### config.mk
export PLATFORM = ihp-sg13g2
export DESIGN_NAME = jt900h_dump_rd_flat
export DESIGN_NICKNAME = d
export VERILOG_FILES = /design/src/rtl/jt900h_dump_rd_pkg.sv /design/src/rtl/jt900h_dump_rd_if.sv /design/src/rtl/jt900h_dump_rd.sv /design/src/flat_wrapper.sv
export SDC_FILE = /design/constraint.sdc
export NUM_CORES = 1
export LEC_CHECK = 0
export BUFFER_PORTS_ARGS = -buffer_cell sg13g2_buf_2
export CAP_MARGIN = 20
export CORE_MARGIN = 20
export CORE_UTILIZATION = 45
export DETAILED_ROUTE_END_ITERATION = 6
export GPL_TIMING_DRIVEN = 0
export PLACE_DENSITY = 0.75
export SLEW_MARGIN = 20
export SYNTH_ARGS = -nofsm -noshare
export SYNTH_HDL_FRONTEND = slang
export SYNTH_SLANG_ARGS = --single-unit
### constraint.sdc
create_clock -name clk -period 1.5 [get_ports clk]
set_clock_uncertainty 0.15 [all_clocks]
set_input_delay 0.3 -clock clk [delete_from_list [all_inputs] [get_ports clk]]
set_output_delay 0.3 -clock clk [all_outputs]
set_load 0.1 [all_outputs]
### src/rtl/jt900h_dump_rd_pkg.sv
// Shared constants and state encoding for the JT900H register-dump reader.
// Dump map: 0-63 accumulators, 64-79 pointers, 80-81 SR high/low.
package jt900h_dump_rd_pkg;

    localparam logic [7:0] HDR_BYTE      = 8'hD9;
    localparam logic [7:0] LAST_ADDR_DEF = 8'd81;
    localparam int         FRAME_LEN     = 84;

    typedef enum logic [2:0] {
        ST_IDLE  = 3'd0,
        ST_HDR   = 3'd1,
        ST_FETCH = 3'd2,
        ST_SEND  = 3'd3,
        ST_CHK   = 3'd4,
        ST_DONE  = 3'd5
    } state_t;

    // Two's-complement byte, so that adding it to the running sum yields zero.
    function automatic logic [7:0] chk_byte(input logic [7:0] sum);
        return 8'd0 - sum;
    endfunction

endpackage

### src/rtl/jt900h_dump_rd_if.sv
// Dump-port and byte-stream signals shared between the reader, the CPU and the sink.
interface jt900h_dump_rd_if;

    logic [7:0] dmp_addr;
    logic [7:0] dmp_dout;
    logic [7:0] st_data;
    logic       st_valid;
    logic       st_ready;

    modport master (
        output dmp_addr,
        input  dmp_dout,
        output st_data,
        output st_valid,
        input  st_ready
    );

    modport slave (
        input  dmp_addr,
        output dmp_dout,
        input  st_data,
        input  st_valid,
        output st_ready
    );

endinterface

### src/rtl/jt900h_dump_rd.sv
// Sweeps the CPU dump port and streams header, dump bytes and a zero-sum checksum.
// FETCH always spends one non-valid cycle so dmp_dout is sampled on a settled address.
module jt900h_dump_rd
    import jt900h_dump_rd_pkg::*;
#(
    parameter logic [7:0] HDR       = HDR_BYTE,
    parameter logic [7:0] LAST_ADDR = LAST_ADDR_DEF
) (
    input  logic                    clk,
    input  logic                    rst,
    input  logic                    cen,
    input  logic                    start,
    input  logic                    abort,
    output logic                    busy,
    output logic                    done,
    jt900h_dump_rd_if.master        bus
);

    state_t     state_r;
    logic [7:0] sum_r;
    logic       xfer_s;

    assign xfer_s = bus.st_valid & bus.st_ready;

    // Frame sequencer; all outputs are registered here.
    always_ff @(posedge clk) begin
        if (rst) begin
            state_r      <= ST_IDLE;
            sum_r        <= 8'd0;
            busy         <= 1'b0;
            done         <= 1'b0;
            bus.st_valid <= 1'b0;
            bus.st_data  <= 8'd0;
            bus.dmp_addr <= 8'd0;
        end else if (cen) begin
            done <= 1'b0;
            if (abort) begin
                // Abort beats both start in IDLE and any pending transfer.
                state_r      <= ST_IDLE;
                busy         <= 1'b0;
                bus.st_valid <= 1'b0;
            end else begin
                case (state_r)
                    ST_IDLE: begin
                        if (start) begin
                            state_r      <= ST_HDR;
                            busy         <= 1'b1;
                            bus.st_valid <= 1'b1;
                            bus.st_data  <= HDR;
                            sum_r        <= HDR;
                            bus.dmp_addr <= 8'd0;
                        end
                    end
                    ST_HDR: begin
                        if (xfer_s) begin
                            state_r      <= ST_FETCH;
                            bus.st_valid <= 1'b0;
                        end
                    end
                    ST_FETCH: begin
                        state_r      <= ST_SEND;
                        bus.st_data  <= bus.dmp_dout;
                        sum_r        <= sum_r + bus.dmp_dout;
                        bus.st_valid <= 1'b1;
                    end
                    ST_SEND: begin
                        if (xfer_s) begin
                            if (bus.dmp_addr == LAST_ADDR) begin
                                state_r     <= ST_CHK;
                                bus.st_data <= chk_byte(sum_r);
                            end else begin
                                state_r      <= ST_FETCH;
                                bus.dmp_addr <= bus.dmp_addr + 8'd1;
                                bus.st_valid <= 1'b0;
                            end
                        end
                    end
                    ST_CHK: begin
                        if (xfer_s) begin
                            state_r      <= ST_DONE;
                            bus.st_valid <= 1'b0;
                            busy         <= 1'b0;
                            done         <= 1'b1;
                        end
                    end
                    ST_DONE: begin
                        state_r <= ST_IDLE;
                    end
                    default: begin
                        state_r      <= ST_IDLE;
                        busy         <= 1'b0;
                        bus.st_valid <= 1'b0;
                    end
                endcase
            end
        end
    end

endmodule
### src/flat_wrapper.sv
// flat-port wrapper written by rule: the top's interface ports become plain ports
module jt900h_dump_rd_flat import jt900h_dump_rd_pkg::*;
#(
    parameter logic [7:0] HDR       = HDR_BYTE,
    parameter logic [7:0] LAST_ADDR = LAST_ADDR_DEF
)
  (clk, rst, cen, start, abort, busy, done, bus_dmp_addr, bus_dmp_dout, bus_st_data, bus_st_valid, bus_st_ready);
  jt900h_dump_rd_if bus_i ();
  input  logic clk;
  input  logic rst;
  input  logic cen;
  input  logic start;
  input  logic abort;
  output logic busy;
  output logic done;
  output wire logic [$bits(bus_i.dmp_addr)-1:0] bus_dmp_addr;
  input wire logic [$bits(bus_i.dmp_dout)-1:0] bus_dmp_dout;
  output wire logic [$bits(bus_i.st_data)-1:0] bus_st_data;
  output wire logic [$bits(bus_i.st_valid)-1:0] bus_st_valid;
  input wire logic [$bits(bus_i.st_ready)-1:0] bus_st_ready;
  assign bus_dmp_addr = bus_i.dmp_addr;
  assign bus_i.dmp_dout = bus_dmp_dout;
  assign bus_st_data = bus_i.st_data;
  assign bus_st_valid = bus_i.st_valid;
  assign bus_i.st_ready = bus_st_ready;
  jt900h_dump_rd #(.HDR(HDR), .LAST_ADDR(LAST_ADDR)) u_core (.clk(clk), .rst(rst), .cen(cen), .start(start), .abort(abort), .busy(busy), .done(done), .bus(bus_i));
endmodule
; Word level (Yosys, flattened, before mapping)
; Cells that the tools add are included.
[op_classes]
bitwise = 2
muxes = 27
eq_ne = 18
n_addsub = 3
n_reduce_logical = 12
[op_table]
columns = cell, count
row1 = $mux 8, 6
row2 = $pmux 8 s2, 2
row3 = $pmux 8 s3, 1
row4 = $mux 3, 6
row5 = $reduce_and 6->1, 3
row6 = $pmux 3 s5, 1
row7 = $mux 1, 9
row8 = $ne 3x2->1 const B, 3
row9 = $add 8x1->8 const B, 1
row10 = $add 8x8->8, 1
row11 = $eq 8x7->1 const B, 1
row12 = $reduce_and 4->1, 2
row13 = $sub 1x8->8 const A, 1
row14 = $eq 3x2->1 const B, 2
row15 = $eq 3x3->1 const B, 2
row16 = $ne 2x1->1 const B, 3
row17 = $ne 2x2->1 const B, 3
row18 = $ne 3x3->1 const B, 2
row19 = $pmux 1 s5, 1
row20 = $reduce_and 5->1, 1
row21 = $reduce_bool 2->1, 2
row22 = $reduce_or 4->1, 1
row23 = $eq 3x1->1 const B, 1
row24 = $logic_not 3->1, 1
row25 = 6 further kinds, 6
[totals]
out_inout_bits = 19
wordCells = 69
reg_bits = 30

; Logic depth before layout (Yosys ltp)
; Gate-level depths: netlist (run 1).
[logic_depth]
ltp_word = 5
mapped_depth = 9
mapped_depth_nobuf = 7

; Least setup slack after synthesis (run 1)
; No wires, ideal clock.
[synth_path]
kind = register to register
startpoint = register, netlist name u_core.bus.dmp_addr[0]
endpoint = register, netlist name u_core.bus.st_data[5]
slack_ps = -228
path_buffers = 2
setup_time_ps = 132
path_stages_with_launch = 9
arrival_time_ps = 1446
synth_period_minus_slack_ps = 1728
path_cell_list = dfrbpq_1 -> nor2b_1 -> and4_1 -> and2_1 -> o21ai_1 -> buf_1 -> buf_2 -> nor2b_1 -> nor3_1
[synth_between]
elab_chain_cells = 3
[synth_lines]
columns = item, line
row1 = $eq 8x7->1, jt900h_dump_rd.sv:68  ; if (bus.dmp_addr == LAST_ADDR) begin
row2 = $ne 2x1->1 (no source line), -
row3 = $reduce_and 6->1 (no source line), -
; Every way passes these cells.
; A chain may end at the register's enable or synchronous reset.

; Worst setup path after layout (run 1)
[layout_path]
startpoint = register u_core.sum_r[1]
endpoint = register u_core.sum_r[4]
[layout_between]
elab_chain_cells = 2
[layout_lines]
columns = item, line
row1 = from (decl), jt900h_dump_rd.sv:20  ; logic [7:0] sum_r;
row2 = from (signal assigned), jt900h_dump_rd.sv:63  ; sum_r <= sum_r + bus.dmp_dout;
row3 = $add 8x8->8, jt900h_dump_rd.sv:63
row4 = $pmux 8 s2, jt900h_dump_rd.sv:43  ; case (state_r)
; Every way passes these cells.

==> flow_metrics.env, run 1 <==
export IMPL_status="complete, no violations"
export IMPL_period_share_pct=99.3
export IMPL_setup_slack_ns=0.0111
export IMPL_leakage_nw=214
export IMPL_dr_wl_metal3_um=3690
export IMPL_cp_slowest_cell="dfrbpq_2"
export IMPL_taps=0
export IMPL_routedWlPerCell_um=22.2
export IMPL_tightest_slew_ns=0.331
export IMPL_reg2reg_to="u_core.sum_r[4]$_SDFFE_PP0P_"
export IMPL_syn_area_mm2=0.00382
export IMPL_fp_coreArea_mm2=0.00797
export IMPL_worstPathRequired_ns=1.43
export IMPL_power_mw=1.90
export IMPL_drv_slew=0
export IMPL_grt_pass1_wl_um=13100
export IMPL_maxSlewHeadroom_pct=86.8
export IMPL_ctsRootBufferMaster="buf_4"
export IMPL_fp_row_count=23
export IMPL_ys_warn_count=1
export IMPL_antenna_found_initial=0
export IMPL_grt_overflow_total=0
export IMPL_crit_buf_inv=1
export IMPL_critPathKind="register to register"
export IMPL_routed_via_density=5.86
export IMPL_yosys_cell_count_top_type="nor2_1"
export IMPL_synth_seq_cells=30
export IMPL_synth_cell_type_count=34
export IMPL_cts_clk_slew_worst_paths_ns=0.04
export IMPL_worstPathMaxFanout=6
export IMPL_htreeDepth=3
export IMPL_grt_usage_pct=6.65
export IMPL_yosys_top_cells_area="dfrbpq_1, a21oi_1, nor2_1"
export IMPL_finalSetupViolations=0
export IMPL_synth_seq_area_share_pct=38.5
export IMPL_nets=400
export IMPL_power_density_mw_per_mm2=387
export IMPL_cts_tree="built"
export IMPL_min_path_cells=3
export IMPL_fin_crit_ns=1.49
export IMPL_slowest_delay_ns=0.20
export IMPL_dr_first_iter_drc_count=212
export IMPL_die_area_mm2=0.0175
export IMPL_synth_area_leader_cell="dfrbpq_1"
export IMPL_ff2ff_setup_slack_ns=0.01
export IMPL_antenna_left=0
export IMPL_synth_ff_type="dfrbpq_1"
export IMPL_clockBufferDepth=2
export IMPL_worstHoldStart="cen"
export IMPL_ys_top_cells_by_count="nor2_1, a21oi_1, dfrbpq_1"
export IMPL_drive_gt1_share_pct=22.0
export IMPL_drt_wl_total_um=8690
export IMPL_ir_drop_v=0.00363
export IMPL_dr_wl_metal4_um=722
export IMPL_rr_worst_depth=8
export IMPL_antennaDiodeCount=0
export IMPL_hold_path_end="u_core.done$_SDFFE_PP0P_"
export IMPL_end_kind="register"
export IMPL_post_place_ws_ns=-0.191
export IMPL_hold_path_class="primary input to register"
export IMPL_clk_latency_ns=0.23
export IMPL_drc_errors=0
export IMPL_fmax_mhz=672
export IMPL_grt_max_degree=9
export IMPL_cts_buffers=9
export IMPL_grt_pass1_vias=2203
export IMPL_syn2layout_area_growth_pct=28.5
export IMPL_top_layer="Metal5"
export IMPL_final_hold_violation_count=0
export IMPL_holdWs_ns=0.129
export IMPL_rr_startpoint="u_core.sum_r[1]$_SDFFE_PP0P_"
export IMPL_wl_metal2_um=4260
export IMPL_avgSynthCellArea_um2=13.8
export IMPL_drt_pass1_iterations=4
export IMPL_cp_start_kind="register"
export IMPL_rsz0062_at_grt="yes"
export IMPL_cap_violations=0
export IMPL_cts_sinks=30
export IMPL_gp_congestion=0.501
export IMPL_yosysTopAreaCellShare_pct=38.5
export IMPL_fin_util_pct=61.5
export IMPL_synthCells=277
export IMPL_boundaryPins=33
export IMPL_num_vias=2292
export IMPL_dpl_hpwl_um=6280
export IMPL_floorplan_initialDensity_pct=47.9
export IMPL_drv_fanout=0
export IMPL_critical_path_arrival_ns=1.42
export IMPL_die_height_um=132
export IMPL_cpLargestDelayFamily="compound AO/OA/AOI/OAI gates"
export IMPL_io_buffers=32
export IMPL_path_cells="buf_8 -> or2_1 -> a221oi_1 -> or2_1 -> o21ai_1 -> xnor2_1 -> o21ai_1 -> a221oi_1"
export IMPL_fp_dieW_um=132
## routing by layer
layer,up-vias,GRT usage [%]
Metal5,-,0
Metal4,2,0.619
Metal3,116,9.93
Metal2,987,17.0
Metal1,1187,-
## power by group
group / internal, mW / total [mW] / switching [mW]
sequential: 1.12 / 1.13 / 0.0155
clock: 0.261 / 0.482 / 0.222
combinational: 0.0941 / 0.281 / 0.187
total: 1.47 / 1.90 / 0.424
## how the worst max path moves through the flow
stage | from | to | depth (start not counted) | slack, ns
after floorplan | u_core.bus.dmp_addr[0]$_SDFFE_PP0P_ | u_core.bus.st_data[5]$_SDFFE_PP0P_ | 8 | 0.009
after global placement | abort | u_core.sum_r[6]$_SDFFE_PP0P_ | 8 | -0.16
after detailed placement | bus_st_ready | u_core.bus.st_data[2]$_SDFFE_PP0P_ | 11 | -0.19
after CTS | u_core.sum_r[1]$_SDFFE_PP0P_ | u_core.sum_r[6]$_SDFFE_PP0P_ | 10 | -0.002
after global routing | u_core.sum_r[1]$_SDFFE_PP0P_ | u_core.sum_r[4]$_SDFFE_PP0P_ | 8 | -0.05
final | u_core.sum_r[1]$_SDFFE_PP0P_ | u_core.sum_r[4]$_SDFFE_PP0P_ | 8 | 0.01
## cell type report
cell class,instances,area (um^2)
Clock buffer,14,167
Buffer,13,156
Multi-Input combinational cell,218,2150
Timing Repair Buffer,71,637
Tie cell,30,218
Inverter,13,70.8
Fill cell,446,3070
Clock inverter,2,10.9
Sequential cell,30,1490
## worst reg2reg max path, delay by kind of cell (launching register included)
family	cells	stage delay, ns
DFF	1	0.20
xor gates and xnor gates	1	0.12
AOI/OAI and AO/OA	4	0.54
buffers and inverters	1	0.08
and+or+nand+nor	2	0.25
## metrics by stage
stage               TNS [ns]  instances  area (um^2)
finish                     0        391         4900
global route          -0.147        391         4900
CTS                 -0.00209        377         4750
detailed placement     -2.75        349         4430
global placement      -0.990        338         4350
floorplan                  0        306         4060
## registers in the layout, indices dropped and copies added (netlist names)
name / flops
u_core.sum_r: 8
u_core.state_r: 3
u_core.bus.dmp_addr: 8
u_core.bus.st_data: 8
u_core.bus.st_valid: 1
u_core.busy: 1
u_core.done: 1
## timing repair
action                                  4_1_cts  5_1_grt
pin swaps                                    11       15
resized for setup                            15       14
hold buffers                                  0        0
setup buffers                                12       17
endpoints found under the setup margin       18       19
## cells in the final DEF, fill, tap and decap left out, drive strengths merged
cell type	n
a21o	2
a21oi	34
a221oi	11
a22oi	6
and2	9
and3	1
and4	2
buf	98
dfrbpq	30
inv	15
mux2	1
nand2	22
nand2b	7
nand3	3
nand3b	3
nand4	6
nor2	39
nor2b	9
nor3	15
nor4	4
o21ai	25
or2	5
or3	2
or4	1
tiehi	30
xnor2	5
xor2	6
## kinds of logic (layout without fill, tap and decap cells)
group / Yosys count / count (layout) / share of synthesized area, %
multiplexers: 1 / 1 / 0.475
AND/OR/NAND/NOR: 128 / 128 / 30.0
AO/OA/AOI/OAI: 78 / 78 / 20.6
other: 1 / 30 / 0.190
buffers and inverters: 28 / 113 / 6.04
flip-flops: 30 / 30 / 38.5
XOR/XNOR: 11 / 11 / 4.18
Power figures use the tool's default switching activity.
==> inputs of run 2 (changes only) <==
--- a/config.mk
+++ b/config.mk
@@ -11,6 +11,7 @@
 export CORE_UTILIZATION = 45
 export DETAILED_ROUTE_END_ITERATION = 6
 export GPL_TIMING_DRIVEN = 0
+export HOLD_SLACK_MARGIN = 0.15
 export PLACE_DENSITY = 0.75
 export SLEW_MARGIN = 20
 export SYNTH_ARGS = -nofsm -noshare
==> flow_metrics.env, run 2 (synthesis results as in run 1) <==
export IMPL_drt_wl_total_um=8740
export IMPL_worstPathRequired_ns=1.44
export IMPL_antenna_found_initial=0
export IMPL_combinationalPowerShare_pct=14.9
export IMPL_dpl_hpwl_um=6280
export IMPL_nets=404
export IMPL_path_cells="buf_8 -> and2_2 -> a221oi_1 -> or2_1 -> o21ai_1 -> xnor2_1 -> o21ai_1 -> a221oi_1"
export IMPL_drive_gt1_share_pct=21.8
export IMPL_cap_violations=0
export IMPL_boundaryPins=33
export IMPL_syn2layout_area_growth_pct=30.2
export IMPL_period_share_pct=98.6
export IMPL_gp_congestion=0.501
export IMPL_critPathKind="register to register"
export IMPL_routed_via_density=5.82
export IMPL_fmax_mhz=676
export IMPL_dr_wl_metal3_um=3720
export IMPL_drv_fanout=0
export IMPL_fp_row_count=23
export IMPL_critical_path_arrival_ns=1.42
export IMPL_dr_wl_metal4_um=628
export IMPL_grt_pass1_wl_um=13300
export IMPL_drt_pass1_iterations=5
export IMPL_maxSlewHeadroom_pct=87.0
export IMPL_cts_tree="built"
export IMPL_rsz0062_at_grt="yes"
export IMPL_holdWs_ns=0.154
export IMPL_reg_top3="u_core.bus.dmp_addr: 8 flops, u_core.bus.st_data: 8 flops, u_core.sum_r: 8 flops"
export IMPL_clockBufferDepth=2
export IMPL_die_area_mm2=0.0175
export IMPL_cp_slowest_cell="a221oi_1"
export IMPL_fin_crit_ns=1.48
export IMPL_cts_buffers=9
export IMPL_antennaDiodeCount=0
export IMPL_fp_dieW_um=132
export IMPL_io_buffers=32
export IMPL_setup_tns_ns=0
export IMPL_grt_usage_pct=6.74
export IMPL_seqPwrFrac_pct=59.5
export IMPL_dr_first_iter_drc_count=204
export IMPL_cpLargestDelayFamily="compound AO/OA/AOI/OAI gates"
export IMPL_tightest_slew_ns=0.325
export IMPL_power_mw=1.90
export IMPL_cts_clk_slew_worst_paths_ns=0.04
export IMPL_grt_overflow_total=0
export IMPL_switching_share_pct=22.4
export IMPL_die_height_um=132
export IMPL_power_density_mw_per_mm2=383
export IMPL_stdcell_area_mm2=0.00497
export IMPL_crit_buf_inv=1
export IMPL_leakage_nw=212
export IMPL_clk_latency_ns=0.23
export IMPL_cp_start_kind="register"
export IMPL_end_kind="register"
export IMPL_grt_max_degree=9
export IMPL_status="complete, no violations"
export IMPL_drc_errors=0
export IMPL_cts_sinks=30
export IMPL_taps=0
export IMPL_htreeDepth=3
export IMPL_ctsRootBufferMaster="buf_4"
export IMPL_placed_area_mm2=0.00443
export IMPL_routedWlPerCell_um=22.1
export IMPL_hold_path_class="register to register"
export IMPL_finalSetupViolations=0
export IMPL_clkPwrFrac_pct=25.5
export IMPL_final_cell_mix="buf_1, buf_2, nor2_1"
export IMPL_worstPathMaxFanout=7
export IMPL_ir_drop_v=0.00363
export IMPL_antenna_left=0
export IMPL_final_hold_violation_count=0
export IMPL_num_vias=2300
export IMPL_floorplan_initialDensity_pct=47.9
export IMPL_wl_metal2_um=4390
export IMPL_grt_pass1_vias=2205
export IMPL_switchingPower_mw=0.428
export IMPL_intPower_mw=1.48
export IMPL_fin_util_pct=62.4
export IMPL_slowest_delay_ns=0.21
export IMPL_fp_coreArea_mm2=0.00797
export IMPL_drv_slew=0
export IMPL_fillers=437
## run 2: changes by cell type in the layout (fill, tap and decap cells not counted), sizes merged
cell	before	now
dlygate4sd3	0	4
## run 2: layer usage
layer | global-route usage [%] | share of wire, % | vias up
Metal1 | - | - | 1195
Metal2 | 17.5 | 50 | 986
Metal3 | 9.91 | 43 | 119
Metal4 | 0.565 | 7.2 | 0
Metal5 | 0 | 0 | -
## run 2: area by class of cell
type | instances | area (um^2) | area share [%]
multi-input combinational | 218 | 2160 | 43.4
clock inverter | 2 | 10.9 | 0.219
inverter | 13 | 70.8 | 1.42
tie | 30 | 218 | 4.38
sequential | 30 | 1490 | 30.0
timing repair buffer | 75 | 702 | 14.1
buffer | 13 | 156 | 3.14
clock buffer | 14 | 167 | 3.36
## run 2: worst register-to-register path, delay by kind of cell, from the launching register on
family,cells,stage delay [ns]
compound gates,4,0.54
buf+inv,1,0.08
flops,1,0.19
xor+xnor,1,0.12
simple gates,2,0.24
## run 2: final timing paths
kind | startpoint | depth (start not counted) | endpoint | slack [ns]
worst max register to register | u_core.sum_r[0]$_SDFFE_PP0P_ | 8 | u_core.sum_r[4]$_SDFFE_PP0P_ | 0.02
worst min-delay path | u_core.bus.st_data[2]$_SDFFE_PP0P_ | 2 | u_core.bus.st_data[2]$_SDFFE_PP0P_ | 0.15
worst min register to register | u_core.bus.st_data[2]$_SDFFE_PP0P_ | 2 | u_core.bus.st_data[2]$_SDFFE_PP0P_ | 0.15
worst max-delay path | u_core.sum_r[0]$_SDFFE_PP0P_ | 8 | u_core.sum_r[4]$_SDFFE_PP0P_ | 0.02
## run 2: power by group through the flow
stage               clock network (mW)  registers (mW)  logic (mW)
floorplan                            0            1.20       0.129
global placement                     0            1.14       0.244
detailed placement                   0            1.14       0.253
CTS                              0.496            1.13       0.270
global route                     0.536            1.13       0.306
finish                           0.487            1.13       0.284
## run 2: timing repair
item,in CTS,in global routing
pin swaps,11,15
hold buffers,4,0
gates resized for setup,15,14
endpoints found under the hold margin,4,0
setup endpoints to repair,18,21
setup buffers,12,17
## run 2: metrics by stage
stage	setup WS (ns)	cells
2_1_floorplan	0.00871	306
3_3_place_gp	-0.163	338
3_5_place_dp	-0.191	349
4_1_cts	-0.00186	381
5_1_grt	-0.0466	395
6_report	0.0216	395
==> inputs of run 3 (changes only) <==
--- a/config.mk
+++ b/config.mk
@@ -5,6 +5,7 @@
 export SDC_FILE = /design/constraint.sdc
 export NUM_CORES = 1
 export LEC_CHECK = 0
+export ABC_AREA = 1
 export BUFFER_PORTS_ARGS = -buffer_cell sg13g2_buf_2
 export CAP_MARGIN = 20
 export CORE_MARGIN = 20
@@ -12,7 +13,8 @@
 export DETAILED_ROUTE_END_ITERATION = 6
 export GPL_TIMING_DRIVEN = 0
 export HOLD_SLACK_MARGIN = 0.15
-export PLACE_DENSITY = 0.75
+export PLACE_DENSITY = 0.76
+export SETUP_SLACK_MARGIN = 0.02
 export SLEW_MARGIN = 20
 export SYNTH_ARGS = -nofsm -noshare
 export SYNTH_HDL_FRONTEND = slang
==> flow_metrics.env, run 3 <==
export IMPL_grt_usage_pct=6.19
export IMPL_drive_gt1_share_pct=27.5
export IMPL_dr_wl_metal3_um=2830
export IMPL_final_cell_mix="nand2_1, buf_2, tiehi"
export IMPL_die_height_um=128
export IMPL_synth_area_leader_cell="dfrbpq_1"
export IMPL_cp_slowest_cell="dfrbpq_2"
export IMPL_finalSetupViolations=0
export IMPL_grt_pass1_wl_um=11300
export IMPL_rr_startpoint="u_core.bus.dmp_addr[3]$_SDFFE_PP0P_"
export IMPL_fmax_mhz=700
export IMPL_antenna_found_initial=0
export IMPL_cts_tree="built"
export IMPL_drt_pass1_iterations=4
export IMPL_holdWs_ns=0.154
export IMPL_final_hold_violation_count=0
export IMPL_critPathKind="register to register"
export IMPL_cts_buffers=9
export IMPL_ir_drop_v=0.00579
export IMPL_clk_latency_ns=0.22
export IMPL_die_area_mm2=0.0163
export IMPL_antenna_left=0
export IMPL_path_cells="nor4_2 -> nand4_1 -> nand2_2 -> inv_2 -> nor3_2 -> nand2_2 -> inv_4 -> buf_8 -> buf_16 -> nand3_1 -> a21oi_1"
export IMPL_clockBufferDepth=2
export IMPL_reg_top3="u_core.bus.dmp_addr: 8 flops, u_core.bus.st_data: 8 flops, u_core.sum_r: 8 flops"
export IMPL_nets=362
export IMPL_fp_row_count=22
export IMPL_synth_ff_type="dfrbpq_1"
export IMPL_yosys_top_cells_area="dfrbpq_1, a21oi_1, o21ai_1"
export IMPL_rr_worst_depth=11
export IMPL_ys_warn_count=1
export IMPL_yosysTopAreaCellShare_pct=42.4
export IMPL_period_share_pct=95.3
export IMPL_avgSynthCellArea_um2=13.9
export IMPL_timing_critical_path_mode_cell="nand2_2"
export IMPL_end_kind="register"
export IMPL_worstPathRequired_ns=1.44
export IMPL_setup_tns_ns=0
export IMPL_grt_pass1_vias=1866
export IMPL_cts_sinks=30
export IMPL_routedWlPerCell_um=20.3
export IMPL_grt_overflow_total=0
export IMPL_wl_metal2_um=3860
export IMPL_fp_coreArea_mm2=0.00726
export IMPL_fin_crit_ns=1.43
export IMPL_ys_top_cells_by_count="nand2_1, dfrbpq_1, a21oi_1, o21ai_1, inv_1"
export IMPL_leakage_nw=197
export IMPL_taps=0
export IMPL_io_buffers=31
export IMPL_critical_path_arrival_ns=1.37
export IMPL_gp_congestion=0.484
export IMPL_syn2layout_area_growth_pct=29.0
export IMPL_drv_fanout=0
export IMPL_dpl_hpwl_um=5250
export IMPL_dr_wl_metal4_um=417
export IMPL_ff2ff_setup_slack_ns=0.07
export IMPL_worstHoldStart="u_core.state_r[1]$_SDFFE_PP0P_"
export IMPL_ctsRootBufferMaster="buf_4"
export IMPL_htreeDepth=3
export IMPL_maxSlewHeadroom_pct=91.1
export IMPL_hold_path_class="register to register"
export IMPL_synth_seq_area_share_pct=42.4
export IMPL_cp_start_kind="register"
export IMPL_cts_clk_slew_worst_paths_ns=0.04
export IMPL_cap_violations=0
export IMPL_synthCells=249
export IMPL_slowest_delay_ns=0.20
export IMPL_dr_first_iter_drc_count=115
export IMPL_tightest_slew_ns=0.222
export IMPL_grt_max_degree=9
export IMPL_hold_path_end="u_core.state_r[1]$_SDFFE_PP0P_"
export IMPL_floorplan_initialDensity_pct=47.7
export IMPL_rsz0062_at_grt="yes"
export IMPL_routed_via_density=5.36
export IMPL_yosys_cell_count_top_type="nand2_1"
export IMPL_status="complete, no violations"
export IMPL_synth_seq_cells=30
export IMPL_boundaryPins=33
export IMPL_num_vias=1893
export IMPL_synth_cell_type_count=29
export IMPL_fp_dieW_um=128
export IMPL_reg2reg_to="u_core.bus.st_data[3]$_SDFFE_PP0P_"
export IMPL_min_path_cells=2
export IMPL_power_mw=2.04
export IMPL_drc_errors=0
export IMPL_drv_slew=0
export IMPL_worstPathMaxFanout=8
export IMPL_syn_area_mm2=0.00347
export IMPL_fillers=402
export IMPL_drt_wl_total_um=7160
export IMPL_power_density_mw_per_mm2=456
export IMPL_antennaDiodeCount=0
run 3: worst max-delay path by stage:
stage | slack, ns | to | cells after the start | startpoint
after floorplan | 0.02 | u_core.bus.st_valid$_SDFFE_PP0P_ | 9 | u_core.bus.st_valid$_SDFFE_PP0P_
after global placement | -0.08 | u_core.sum_r[5]$_SDFFE_PP0P_ | 9 | abort
after detailed placement | -0.45 | u_core.bus.st_data[3]$_SDFFE_PP0P_ | 14 | u_core.state_r[2]$_SDFFE_PP0P_
after CTS | 0.007 | u_core.bus.st_data[3]$_SDFFE_PP0P_ | 14 | u_core.state_r[2]$_SDFFE_PP0P_
after global routing | -0.02 | u_core.sum_r[3]$_SDFFE_PP0P_ | 9 | u_core.state_r[1]$_SDFFE_PP0P_
final | 0.07 | u_core.bus.st_data[3]$_SDFFE_PP0P_ | 11 | u_core.bus.dmp_addr[3]$_SDFFE_PP0P_
run 3: cell families (layout without fill, tap and decap cells):
| group | Yosys count | count (layout) | synth area share [%] |
|---|---|---|---|
| other | 1 | 30 | 0.209 |
| AOI/OAI and AO/OA | 69 | 69 | 19.2 |
| DFF | 30 | 30 | 42.4 |
| buffers and inverters | 39 | 114 | 7.85 |
| and+or+nand+nor | 101 | 101 | 26.6 |
| xor gates and xnor gates | 9 | 9 | 3.77 |
run 3: layout make-up:
| type | count | area (um^2) | share of cell area [%] |
|---|---|---|---|
| clock inverters | 2 | 10.9 | 0.243 |
| inverters | 35 | 230 | 5.15 |
| multi-input cells | 179 | 1730 | 38.6 |
| flip-flops and latches | 30 | 1490 | 33.3 |
| clock buffers | 14 | 167 | 3.73 |
| tie cells | 30 | 218 | 4.87 |
| plain buffers | 4 | 45.4 | 1.01 |
| repair buffers | 59 | 584 | 13.1 |
run 3: what timing repair did:
item                                    in CTS  in global routing
endpoints found under the setup margin      19                 23
pin swaps                                    1                 10
hold endpoints to repair                     2                  1
resized for setup                            8                 10
hold buffers                                 2                  1
setup buffers                                5                 16
run 3: power breakdown:
group	switching [mW]	internal, mW
Combinational	0.263	0.132
Sequential	0.0272	1.15
Clock	0.209	0.260
run 3: layer usage:
| layer | share of wire [%] | vias to the layer above | global-route usage [%] |
|---|---|---|---|
| Metal1 | - | 1025 | - |
| Metal3 | 40 | 68 | 9.05 |
| Metal4 | 5.8 | 7 | 0 |
| Metal5 | 0.71 | - | 0 |
| Metal2 | 54 | 793 | 16.6 |
run 3: metrics by stage:
stage                     setup slack [ns]  cells  area (um^2)  utilization (%)
after global routing               -0.0205    353         4470             61.6
after CTS                          0.00651    337         4280             59.0
final                               0.0710    353         4470             61.6
after global placement             -0.0772    309         3970             54.7
after detailed placement            -0.447    314         4010             55.2
after floorplan                     0.0209    278         3690                -
run 3: worst max-delay path: cells and delay by family (launching register included):
family	cells	cell delay (ns)
flops	1	0.20
simple gates	6	0.64
compound gates	1	0.08
buf+inv	4	0.23
